## src/rtl/pipe_ctrl_if.sv

```systemverilog
// Hazard-source and stage-control signal bundle between the pipeline datapath and pipe_ctrl.
// slave: the sequencer side; master: the datapath side that raises causes and consumes controls.
interface pipe_ctrl_if #(
   parameter int unsigned CNT_W = 32
);
   logic             if_busy;
   logic             mem_busy;
   logic             exc_valid;
   logic             ex_div;
   logic             ex_load;
   logic [4:0]       ex_regW;
   logic [4:0]       id_rs;
   logic [4:0]       id_rt;
   logic             id_use_rs;
   logic             id_use_rt;

   logic             pc_en;
   logic             pc_sel_exc;
   logic             ifid_en;
   logic             idex_en;
   logic             exmem_en;
   logic             memwb_en;
   logic             ifid_clr_n;
   logic             idex_clr_n;
   logic             exmem_clr_n;
   logic             memwb_clr_n;
   logic             div_busy;
   logic [CNT_W-1:0] stall_cnt;

   modport slave (
      input  if_busy, mem_busy, exc_valid, ex_div, ex_load, ex_regW,
             id_rs, id_rt, id_use_rs, id_use_rt,
      output pc_en, pc_sel_exc, ifid_en, idex_en, exmem_en, memwb_en,
             ifid_clr_n, idex_clr_n, exmem_clr_n, memwb_clr_n, div_busy, stall_cnt
   );

   modport master (
      output if_busy, mem_busy, exc_valid, ex_div, ex_load, ex_regW,
             id_rs, id_rt, id_use_rs, id_use_rt,
      input  pc_en, pc_sel_exc, ifid_en, idex_en, exmem_en, memwb_en,
             ifid_clr_n, idex_clr_n, exmem_clr_n, memwb_clr_n, div_busy, stall_cnt
   );
endinterface

```

## src/rtl/pipe_ctrl.sv

```systemverilog
// Stall/flush sequencer for the 5-stage pipeline: fixed-priority hazard resolution,
// divide-wait / exception-drain state machine and a stall-cycle performance counter.
module pipe_ctrl #(
   parameter int unsigned DIV_LAT = 32,
   parameter int unsigned CNT_W   = 32
) (
   input  logic       clk,
   input  logic       rset,
   pipe_ctrl_if.slave bus
);
   localparam int unsigned DCNT_W = 6;

   typedef enum logic [1:0] {
      RUN      = 2'd0,
      DIV      = 2'd1,
      EXC_WAIT = 2'd2
   } state_e;

   state_e              state_q, state_d;
   logic [DCNT_W-1:0]   div_cnt_q, div_cnt_d;
   logic [CNT_W-1:0]    stall_cnt_q, stall_cnt_d;
   logic                load_use;
   logic                div_hold;

   assign load_use = bus.ex_load && (bus.ex_regW != 5'd0) &&
                     ((bus.id_use_rs && (bus.id_rs == bus.ex_regW)) ||
                      (bus.id_use_rt && (bus.id_rt == bus.ex_regW)));

   // Single-cycle decision; reset forces every control low asynchronously.
   always_comb begin
      state_d         = state_q;
      div_cnt_d       = div_cnt_q;
      div_hold        = 1'b0;
      bus.pc_en       = 1'b1;
      bus.pc_sel_exc  = 1'b0;
      bus.ifid_en     = 1'b1;
      bus.idex_en     = 1'b1;
      bus.exmem_en    = 1'b1;
      bus.memwb_en    = 1'b1;
      bus.ifid_clr_n  = 1'b1;
      bus.idex_clr_n  = 1'b1;
      bus.exmem_clr_n = 1'b1;
      bus.memwb_clr_n = 1'b1;
      bus.div_busy    = 1'b0;

      if (state_q == EXC_WAIT) begin
         // Stale fetch and younger stages stay flushed until the fetch returns.
         bus.ifid_clr_n  = 1'b0;
         bus.idex_clr_n  = 1'b0;
         bus.exmem_clr_n = 1'b0;
         bus.memwb_clr_n = 1'b0;
         if (!bus.if_busy) begin
            bus.pc_sel_exc = 1'b1;
            state_d        = RUN;
         end else begin
            bus.pc_en = 1'b0;
         end
      end else if (bus.exc_valid) begin
         bus.ifid_clr_n  = 1'b0;
         bus.idex_clr_n  = 1'b0;
         bus.exmem_clr_n = 1'b0;
         bus.memwb_clr_n = 1'b0;
         if (!bus.if_busy) begin
            bus.pc_sel_exc = 1'b1;
            state_d        = RUN;
         end else begin
            bus.pc_en = 1'b0;
            state_d   = EXC_WAIT;
         end
      end else if (state_q == DIV) begin
         if (div_cnt_q == '0) begin
            state_d = RUN;
         end else begin
            div_hold  = 1'b1;
            div_cnt_d = div_cnt_q - DCNT_W'(1);
         end
      end else if (bus.mem_busy) begin
         bus.pc_en       = 1'b0;
         bus.ifid_en     = 1'b0;
         bus.idex_en     = 1'b0;
         bus.exmem_en    = 1'b0;
         bus.memwb_clr_n = 1'b0;
      end else if (bus.ex_div) begin
         div_hold  = 1'b1;
         div_cnt_d = DCNT_W'(DIV_LAT - 1);
         state_d   = DIV;
      end else if (load_use) begin
         bus.pc_en      = 1'b0;
         bus.ifid_en    = 1'b0;
         bus.idex_clr_n = 1'b0;
      end else if (bus.if_busy) begin
         bus.pc_en      = 1'b0;
         bus.ifid_clr_n = 1'b0;
      end

      // Divide stays in EX; MEM receives bubbles while older work drains through WB.
      if (div_hold) begin
         bus.pc_en       = 1'b0;
         bus.ifid_en     = 1'b0;
         bus.idex_en     = 1'b0;
         bus.exmem_clr_n = 1'b0;
         bus.div_busy    = 1'b1;
      end

      if (!rset) begin
         state_d         = RUN;
         div_cnt_d       = '0;
         bus.pc_en       = 1'b0;
         bus.pc_sel_exc  = 1'b0;
         bus.ifid_en     = 1'b0;
         bus.idex_en     = 1'b0;
         bus.exmem_en    = 1'b0;
         bus.memwb_en    = 1'b0;
         bus.ifid_clr_n  = 1'b0;
         bus.idex_clr_n  = 1'b0;
         bus.exmem_clr_n = 1'b0;
         bus.memwb_clr_n = 1'b0;
         bus.div_busy    = 1'b0;
      end
   end

   assign stall_cnt_d   = bus.pc_en ? stall_cnt_q : stall_cnt_q + CNT_W'(1);
   assign bus.stall_cnt = stall_cnt_q;

   always_ff @(posedge clk or negedge rset) begin
      if (!rset) begin
         state_q     <= RUN;
         div_cnt_q   <= '0;
         stall_cnt_q <= '0;
      end else begin
         state_q     <= state_d;
         div_cnt_q   <= div_cnt_d;
         stall_cnt_q <= stall_cnt_d;
      end
   end
endmodule

```

## src/flat_wrapper.sv

```systemverilog
// flat-port wrapper written by rule: the top's interface ports become plain ports
module pipe_ctrl_flat 
#(
   parameter int unsigned DIV_LAT = 32,
   parameter int unsigned CNT_W   = 32
)
  (clk, rset, bus_if_busy, bus_mem_busy, bus_exc_valid, bus_ex_div, bus_ex_load, bus_ex_regW, bus_id_rs, bus_id_rt, bus_id_use_rs, bus_id_use_rt, bus_pc_en, bus_pc_sel_exc, bus_ifid_en, bus_idex_en, bus_exmem_en, bus_memwb_en, bus_ifid_clr_n, bus_idex_clr_n, bus_exmem_clr_n, bus_memwb_clr_n, bus_div_busy, bus_stall_cnt);
  pipe_ctrl_if #(.CNT_W(CNT_W)) bus_i ();
  input  logic clk;
  input  logic rset;
  input wire logic [$bits(bus_i.if_busy)-1:0] bus_if_busy;
  input wire logic [$bits(bus_i.mem_busy)-1:0] bus_mem_busy;
  input wire logic [$bits(bus_i.exc_valid)-1:0] bus_exc_valid;
  input wire logic [$bits(bus_i.ex_div)-1:0] bus_ex_div;
  input wire logic [$bits(bus_i.ex_load)-1:0] bus_ex_load;
  input wire logic [$bits(bus_i.ex_regW)-1:0] bus_ex_regW;
  input wire logic [$bits(bus_i.id_rs)-1:0] bus_id_rs;
  input wire logic [$bits(bus_i.id_rt)-1:0] bus_id_rt;
  input wire logic [$bits(bus_i.id_use_rs)-1:0] bus_id_use_rs;
  input wire logic [$bits(bus_i.id_use_rt)-1:0] bus_id_use_rt;
  output wire logic [$bits(bus_i.pc_en)-1:0] bus_pc_en;
  output wire logic [$bits(bus_i.pc_sel_exc)-1:0] bus_pc_sel_exc;
  output wire logic [$bits(bus_i.ifid_en)-1:0] bus_ifid_en;
  output wire logic [$bits(bus_i.idex_en)-1:0] bus_idex_en;
  output wire logic [$bits(bus_i.exmem_en)-1:0] bus_exmem_en;
  output wire logic [$bits(bus_i.memwb_en)-1:0] bus_memwb_en;
  output wire logic [$bits(bus_i.ifid_clr_n)-1:0] bus_ifid_clr_n;
  output wire logic [$bits(bus_i.idex_clr_n)-1:0] bus_idex_clr_n;
  output wire logic [$bits(bus_i.exmem_clr_n)-1:0] bus_exmem_clr_n;
  output wire logic [$bits(bus_i.memwb_clr_n)-1:0] bus_memwb_clr_n;
  output wire logic [$bits(bus_i.div_busy)-1:0] bus_div_busy;
  output wire logic [$bits(bus_i.stall_cnt)-1:0] bus_stall_cnt;
  assign bus_i.if_busy = bus_if_busy;
  assign bus_i.mem_busy = bus_mem_busy;
  assign bus_i.exc_valid = bus_exc_valid;
  assign bus_i.ex_div = bus_ex_div;
  assign bus_i.ex_load = bus_ex_load;
  assign bus_i.ex_regW = bus_ex_regW;
  assign bus_i.id_rs = bus_id_rs;
  assign bus_i.id_rt = bus_id_rt;
  assign bus_i.id_use_rs = bus_id_use_rs;
  assign bus_i.id_use_rt = bus_id_use_rt;
  assign bus_pc_en = bus_i.pc_en;
  assign bus_pc_sel_exc = bus_i.pc_sel_exc;
  assign bus_ifid_en = bus_i.ifid_en;
  assign bus_idex_en = bus_i.idex_en;
  assign bus_exmem_en = bus_i.exmem_en;
  assign bus_memwb_en = bus_i.memwb_en;
  assign bus_ifid_clr_n = bus_i.ifid_clr_n;
  assign bus_idex_clr_n = bus_i.idex_clr_n;
  assign bus_exmem_clr_n = bus_i.exmem_clr_n;
  assign bus_memwb_clr_n = bus_i.memwb_clr_n;
  assign bus_div_busy = bus_i.div_busy;
  assign bus_stall_cnt = bus_i.stall_cnt;
  pipe_ctrl #(.DIV_LAT(DIV_LAT), .CNT_W(CNT_W)) u_core (.clk(clk), .rset(rset), .bus(bus_i));
endmodule
```

## config.mk

```make
export PLATFORM = ihp-sg13g2
export DESIGN_NAME = pipe_ctrl_flat
export DESIGN_NICKNAME = d
export VERILOG_FILES = /design/src/rtl/pipe_ctrl_if.sv /design/src/rtl/pipe_ctrl.sv /design/src/flat_wrapper.sv
export SDC_FILE = /design/constraint.sdc
export NUM_CORES = 1
export LEC_CHECK = 0
export BUFFER_PORTS_ARGS = -buffer_cell sg13g2_buf_2
export CAP_MARGIN = 20
export CORE_UTILIZATION = 45
export CTS_CLUSTER_DIAMETER = 30
export DETAILED_ROUTE_END_ITERATION = 10
export PLACE_DENSITY = 0.69
export SLEW_MARGIN = 20
export SYNTH_ARGS = -nofsm -noshare
export SYNTH_HDL_FRONTEND = slang
export SYNTH_SLANG_ARGS = --single-unit
```

## constraint.sdc

```tcl
create_clock -name clk -period 3.6 [get_ports clk]
set_input_delay 0.18 -clock clk [delete_from_list [all_inputs] [get_ports clk]]
set_output_delay 0.18 -clock clk [all_outputs]
set_load 0.02 [all_outputs]
```

==> results of run 1 <==
==> placed cells by master, fill, tap and decap left out <==
cell / netlist / final
sg13g2_nor2b_2: 1 / 1
sg13g2_nand4_1: 12 / 12
sg13g2_nor2b_1: 3 / 3
sg13g2_dfrbpq_1: 40 / 40
sg13g2_nand2_1: 13 / 13
sg13g2_and3_1: 6 / 6
sg13g2_buf_2: 2 / 66
sg13g2_buf_4: 5 / 9
sg13g2_or2_1: 3 / 3
sg13g2_nand2b_1: 5 / 5
sg13g2_xnor2_1: 3 / 3
sg13g2_nor3_1: 8 / 8
sg13g2_or4_1: 2 / 2
sg13g2_buf_1: 3 / 21
sg13g2_nor3_2: 3 / 3
sg13g2_nor4_2: 2 / 2
sg13g2_a22oi_1: 2 / 2
sg13g2_nand3_1: 18 / 18
sg13g2_a221oi_1: 1 / 1
sg13g2_and4_1: 6 / 6
sg13g2_and2_1: 12 / 12
sg13g2_nor4_1: 3 / 3
sg13g2_xor2_1: 39 / 39
sg13g2_a21oi_1: 15 / 15
sg13g2_o21ai_1: 8 / 8
sg13g2_inv_1: 7 / 7
sg13g2_nand3b_1: 1 / 1
sg13g2_nor2_1: 13 / 13
sg13g2_a21oi_2: 29 / 29
==> worst max-delay path by stage <==
stage / startpoint / endpoint / slack [ns] / cells past startpoint
CTS: u_core.state_q[1] / bus_pc_en / 1.59 / 8
global placement: u_core.state_q[1] / u_core.bus.stall_cnt[17] / 1.76 / 9
floorplan: u_core.bus.stall_cnt[7] / u_core.bus.stall_cnt[31] / 2.29 / 8
finish: u_core.state_q[1] / bus_pc_en / 1.59 / 8
global route: u_core.state_q[1] / bus_pc_en / 1.43 / 8
detailed placement: u_core.state_q[1] / u_core.bus.stall_cnt[13] / 1.69 / 9
==> area by class of cell <==
| class | count | area, sq um |
|---|---|---|
| Timing Repair Buffer | 87 | 751 |
| Clock buffer | 9 | 131 |
| Multi-Input combinational cell | 208 | 2380 |
| Inverter | 7 | 38.1 |
| Sequential cell | 40 | 1960 |
| Fill cell | 569 | 4740 |
==> registers in the layout (all words and copies together), names as in the netlist <==
| register | flops |
|---|---|
| u_core.state_q | 2 |
| u_core.bus.stall_cnt | 32 |
| u_core.div_cnt_q | 6 |
==> kinds of logic (layout without fill, tap and decap cells) <==
kind of cell	after synthesis	in the layout
XOR/XNOR	42	42
AND/OR/NAND/NOR	111	111
AO/OA/AOI/OAI	55	55
flip-flops	40	40
buffers and inverters	24	103
==> worst max-delay path, stage by stage, from the launching register on <==
cell and delay, ns:
sg13g2_dfrbpq_1 0.21, sg13g2_buf_1 0.17, sg13g2_nand2b_1 0.16, sg13g2_a21oi_1 0.05, sg13g2_nand2b_1 0.11, sg13g2_a221oi_1 0.34, sg13g2_buf_1 0.29, sg13g2_and2_1 0.17
sg13g2_buf_2 0.12
==> layer usage <==
layer	vias up	wire length, microns
Metal5	-	0
Metal4	0	239
Metal3	41	4330
Metal2	964	4410
Metal1	1144	-
==> power breakdown <==
group	switching, mW	internal (mW)
combinational	0.193	0.139
sequential	0.0825	0.723
clock	0.0934	0.0915
==> impl_results.md, run 1 <==
* Result of the run: completed
* Post-Route Skew at roughly 0.0034 ns
* Summed instance area of the synthesized netlist at roughly 4700 sq um
* Warnings from Yosys at 1
* Clock tree from TritonCTS: done
* Setup TNS after final layout at 0 ns
* Max-Slew Margin vs Limit at 0.861
* Worst-Margin Slew at 0.350 ns
* Post-placement cell area at 5130 sq um
* Via-to-Cell Ratio at between 6 and 7
* Detailed Route WL at roughly 9 mm
* Congestion Overflow GR at 0
* Smallest setup slack after layout at 1.59 ns
* Post-Syn Instances at 272
* Clock Root Buffer: sg13g2_buf_4
* Clock transition at path regs at approximately 0.04 ns
* Routability congestion estimate from global placement at 0.578
* Number of max-fanout violations in the final report at 0
* Post-layout power at 1.32 mW
* Setup slack after placement at about 1.7 ns
* Global routing Metal4 resource utilization at 0.000731
* Worst Reg-to-Reg Cells at 9
* CP endpoint kind: output pin
* Peak supply drop at slightly above 0.002 V
* Antenna violations before repair at 0
* Register bit count reported by yosys at 40
* GRT Max-Usage Layer: Metal2
* Largest net degree at the start of global routing at 9
* Share of the core filled with cells at 0.526
* Commonest cells post-synth: 40 x sg13g2_dfrbpq_1, 39 x sg13g2_xor2_1, 29 x sg13g2_a21oi_2
* Seq/Total Area, Yosys at 0.415
* Half-perimeter wire length of the detailed placement result at 7.16 mm
* Cells taking the most area after synthesis: sg13g2_dfrbpq_1 41%, sg13g2_xor2_1 12%, sg13g2_a21oi_2 8.9%
* Highest achievable clock rate at just under 500 MHz
* Crit path max fanout at 8
* Final Non-Filler Cells at roughly 350
* RR Endpoint: u_core.bus.stall_cnt[12]
* Routed via count at approximately 2.1k
* Post-route cell area at around 5300 sq um
* Vias in the first global route at 2237
* Number of buffers inserted during clock tree synthesis at 9
* Arrival time reported for the critical path endpoint at roughly 1.8 ns
* Launch point of the worst reg-to-reg path: u_core.state_q[1]
* Site Rows at 26
* Fin nets at between 300 and 400
* Dominant synthesized flop cell: sg13g2_dfrbpq_1
* Overall track demand over capacity in global routing at 0.0666
* CP Launch Type: flop
* Width of the die at roughly 140 microns
* Post-CTS Setup Bufs at 0
* Antenna Nets Post-Route at 0
* Worst skew pair latency at 0.22 ns
* Maximum root-to-sink buffer count at 2
* Hold Vio Cnt, Final at 0
* Number of clock sinks at 40
* Total of hold buffers inserted after clock tree synthesis at 0
* Synthesis-to-layout area growth at 11.4%
* Max-capacitance violation count at 0
* Minimum hold slack at roughly 0.20 ns
* Share of post-route cells with drive strength above 1 at 0.313
* Most common cell in the netlist: sg13g2_dfrbpq_1
* Setup repair after global routing missed its margin: no
* Minimum clock period at 2.01 ns
* Remaining routing DRC violations at 0
* First-pass GRT wire length at about 14 mm
* Metal3 GRT Util at 0.111
* Post-synthesis net count at slightly below 300
* Number of placed I/O pins at 67
* Final Max Slew Viols at 0
* Final worst-path cycle share at 0.558
* Complex-gate fraction of the synthesized area at 0.141
* Power density normalized to cell area at roughly 250 nW/um^2
* Simple-Gate Fraction of Synth Area at 0.234
* Data required time of the worst path at ~3.4 ns
* Number of gates given a new drive strength after cts at 0
* Worst hold-check path type: in -> async
* 1st-iter DRT viols at 119
* Placeable core area at ~10000 sq um
* Main combinational cell family by area after synthesis: simple AND/OR/NAND/NOR gates
* Initial core utilization at 0.472
* Worst setup path category: reg -> out
* Cell type with the largest total area after synthesis: sg13g2_dfrbpq_1
* Count of input and output buffers at between 60 and 70
* Placed Cells incl. Taps at roughly 340
* Mux contribution to synthesized area at 0
* Xor and xnor fraction of the mapped netlist area at 0.129
* CTS H-Tree Depth at 3
* Setup slack on the worst flop-to-flop path at about 1.7 ns
* Routed WL per cell at about 26 microns
* Average size of a mapped cell at around 17 sq um
* Fraction of Metal2 tracks used by global routing at 0.161
* Count of inserted tapcells at 0
* Full die area at 18900 sq um
* Distinct cell type count of the synthesized netlist at 31
* Number of iterations in the first detailed-routing pass at 4
* Proportion of netlist area held by the largest area contributor at 0.415
* Die span in y at between 100 and 150 microns
* Finish-stage setup viols at 0
* P_leak at 323 nW
* Number of diodes at 0
Power figures use the tool's default switching activity.
==> run 2, diff against run 1 <==
clock period = 2.06 ns   (was 3.6 ns; I/O delays follow)
==> run 2 against run 1 <==
Effect of this change:
- combinational power increased by 73%
- global-route usage decreased by 0.36 points
- largest cell class unchanged
- via count is 0.74% lower
- total power increased by 74%
- non-clock buffer count increased by 2
- final cell count increased by 0.57%
- clock-buffer cell count is the same
- utilization increased by 0.16 points
- clock skew up 0.0034 ns
- highest routed layer unchanged
==> impl_results.md, run 2 (synthesis gave the netlist of run 1 again) <==
* Max reg flops at 32 (unchanged)
* Highest achievable clock rate at between 500 and 600 MHz
* Cell family with most CP delay: buffers and inverters (unchanged)
* Antenna Nets Post-Route at 0 (unchanged)
* Die span in y at 137 microns (unchanged)
* Peak supply drop at 0.00472 V (was 0.00204 V)
* Placeable core area at 10000 sq um (unchanged)
* Total of hold buffers inserted after clock tree synthesis at 0 (unchanged)
* Clock Root Buffer: sg13g2_buf_4 (unchanged)
* Clock tree from TritonCTS: done (unchanged)
* Largest net degree at the start of global routing at 9 (unchanged)
* Number of max-fanout violations in the final report at 0 (unchanged)
* Width of the die at 137 microns (unchanged)
* Antenna violations before repair at 0 (unchanged)
* Clock transition at path regs at 0.04 ns (about the same)
* Remaining routing DRC violations at 0 (unchanged)
* Synthesis-to-layout area growth at 11.8% (was 11.4%)
* Area of combinational cells with multiple inputs at 2380 sq um (unchanged)
* Max-capacitance violation count at 0 (unchanged)
* Number of iterations in the first detailed-routing pass at 4 (unchanged)
* Most used cells in the layout excluding fill and tap cells: 67 x sg13g2_buf_2, 40 x sg13g2_dfrbpq_1, 39 x sg13g2_xor2_1 (was 66 x sg13g2_buf_2, 40 x sg13g2_dfrbpq_1, 39 x sg13g2_xor2_1)
* Congestion Overflow GR at 0 (unchanged)
* Finish-stage setup viols at 0 (unchanged)
* Full die area at 18900 sq um (unchanged)
* Detailed Route WL at 8.46 mm (was 8.99 mm)
* Count of input and output buffers at 66 (unchanged)
* Crit path max fanout at 8 (unchanged)
* CTS H-Tree Depth at 3 (unchanged)
* Number of diodes at 0 (unchanged)
* Overall track demand over capacity in global routing at 0.0630 (was 0.0666)
* CP Launch Type: flop (unchanged)
* Vias in the first global route at 2257 (was 2237)
* Setup repair after global routing missed its margin: no (unchanged)
* Worst skew pair latency at 0.23 ns (was 0.22 ns)
* Routability congestion estimate from global placement at 0.578 (about the same)
* Result of the run: completed (unchanged)
* Maximum root-to-sink buffer count at 2 (unchanged)
* Number of gates given a new drive strength after cts at 0 (unchanged)
* Most frequent standard cell in the layout excluding fill and tap cells: sg13g2_buf_2 (unchanged)
* Sequential fraction of design power at 0.609 (about the same)
* Via-to-Cell Ratio at 6.04 (was 6.12)
* Arrival time reported for the critical path endpoint at 1.75 ns (was 1.83 ns)
* Final worst-path cycle share at 0.898
* Half-perimeter wire length of the detailed placement result at 6.82 mm (was 7.16 mm)
* Setup TNS after final layout at 0 ns (unchanged)
* First-pass GRT wire length at 13.8 mm (was 14.4 mm)
* Count of inserted tapcells at 0 (unchanged)
* Relative contribution of combinational cells to total power at 0.250 (was 0.251)
* Number of placed I/O pins at 67 (unchanged)
* Data required time of the worst path at 1.96 ns (was 3.42 ns)
* Post-layout power at 2.30 mW (was 1.32 mW)
* Max-Slew Margin vs Limit at 0.856 (was 0.861)
* CP cell instances: buf_1 -> nor2_1 -> o21ai_1 -> nand2b_1 -> a221oi_1 -> buf_1 -> and2_1 -> buf_2 (was buf_1 -> nand2b_1 -> a21oi_1 -> nand2b_1 -> a221oi_1 -> buf_1 -> and2_1 -> buf_2)
* 1st-iter DRT viols at 119 (unchanged)
* Switching share of total power at 0.276 (was 0.279)
* Register cell area after layout at 1960 sq um (unchanged)
* Post-Route Skew at 0.00680 ns (was 0.00340 ns)
* P_leak at 320 nW (was 323 nW)
* Final Max Slew Viols at 0 (unchanged)
* Worst setup path category: reg -> out (unchanged)
* Total of fill cells in the finished design at 589 (was 569)
* Number of buffers inserted during clock tree synthesis at 9 (unchanged)
* Net switching power at 0.635 mW (was 0.369 mW)
* Power density normalized to cell area at 437 nW/um^2 (was 251 nW/um^2)
* Minimum clock period at between 1.5 and 2 ns
* Total internal power at 1.67 mW (was 0.953 mW)
* CP endpoint kind: output pin (unchanged)
* Hold Vio Cnt, Final at 0 (unchanged)
* Worst-Margin Slew at 0.361 ns (was 0.350 ns)
* Worst hold-check path type: in -> reg (was in -> async)
* Library cell contributing the largest single delay on the critical path: sg13g2_a221oi_1 (unchanged)
* Clock power frac at 0.141 (was 0.140)
* Worst path max stage delay at 0.32 ns (was 0.34 ns)
* Number of clock sinks at 40 (unchanged)
* Fin nets at 379 (was 377)
* Routed WL per cell at 24.0 microns (was 25.6 microns)
* Share of post-route cells with drive strength above 1 at 0.314 (was 0.313)
* Initial core utilization at 0.472 (unchanged)
* Post-CTS Setup Bufs at 0 (unchanged)
* Routed via count at 2133 (was 2149)
* Site Rows at 26 (unchanged)
* Most Frequent Cell on Critical Path: sg13g2_buf_1
* Bufs and invs on worst path at 3 (unchanged)
==> run 2: changes by cell type in the layout (fill, tap and decap cells not counted) <==
cell,before,now
sg13g2_buf_1,21,22
sg13g2_buf_2,66,67
==> run 2: power groups by stage <==
stage	logic (mW)	clock network, mW	registers (mW)
final	0.576	0.324	1.40
after global routing	0.635	0.358	1.43
after CTS	0.586	0.331	1.41
after detailed placement	0.582	0	1.42
after global placement	0.579	0	1.41
after floorplan	0.298	0	1.47
==> run 2: per-stage QoR <==
| stage | util | hold WS (ns) | cells | area (sq um) | setup slack [ns] |
|---|---|---|---|---|---|
| after floorplan | - | 0.193 | 272 | 4720 | 0.751 |
| after global placement | 0.515 | 0.276 | 344 | 5150 | 0.493 |
| after detailed placement | 0.515 | 0.279 | 344 | 5150 | 0.423 |
| after CTS | 0.528 | 0.102 | 353 | 5280 | 0.165 |
| after global routing | 0.528 | 0.101 | 353 | 5280 | 0.00211 |
| final | 0.528 | 0.101 | 353 | 5280 | 0.210 |
==> run 2: metal layers <==
layer   routed length, microns  share of wire  vias up  global-route usage
Metal1                       -              -     1149                   -
Metal2                    4280           0.51      946               0.152
Metal3                    4060           0.48       38               0.106
Metal4                     121          0.014        0                   0
Metal5                       0              0        -                   0
==> run 2: final cells by class <==
class,count,area share
Clock buffer,9,0.0248
Inverter,7,0.00722
Sequential cell,40,0.371
Timing Repair Buffer,89,0.145
Multi-Input combinational cell,208,0.451
==> run 2: worst reg2reg max path, stage by stage (launching register included) <==
cell	delay, ns
sg13g2_dfrbpq_1	0.21
sg13g2_buf_1	0.17
sg13g2_nor2_1	0.08
sg13g2_o21ai_1	0.10
sg13g2_nand2b_1	0.09
sg13g2_a221oi_1	0.32
sg13g2_buf_1	0.29
sg13g2_and2_1	0.16
sg13g2_xnor2_1	0.09
==> run 2: final timing paths <==
check	start	to	slack, ns	cells after the start
min reg2reg	u_core.bus.stall_cnt[8]	u_core.bus.stall_cnt[8]	0.28	1
max in group asynchronous	rset	u_core.bus.stall_cnt[8]	1.23	4
max	u_core.state_q[1]	bus_pc_en	0.21	8
min	bus_if_busy	u_core.state_q[1]	0.10	3
min in group asynchronous	rset	u_core.bus.stall_cnt[17]	0.30	2
max reg2reg	u_core.state_q[1]	u_core.bus.stall_cnt[0]	0.43	8
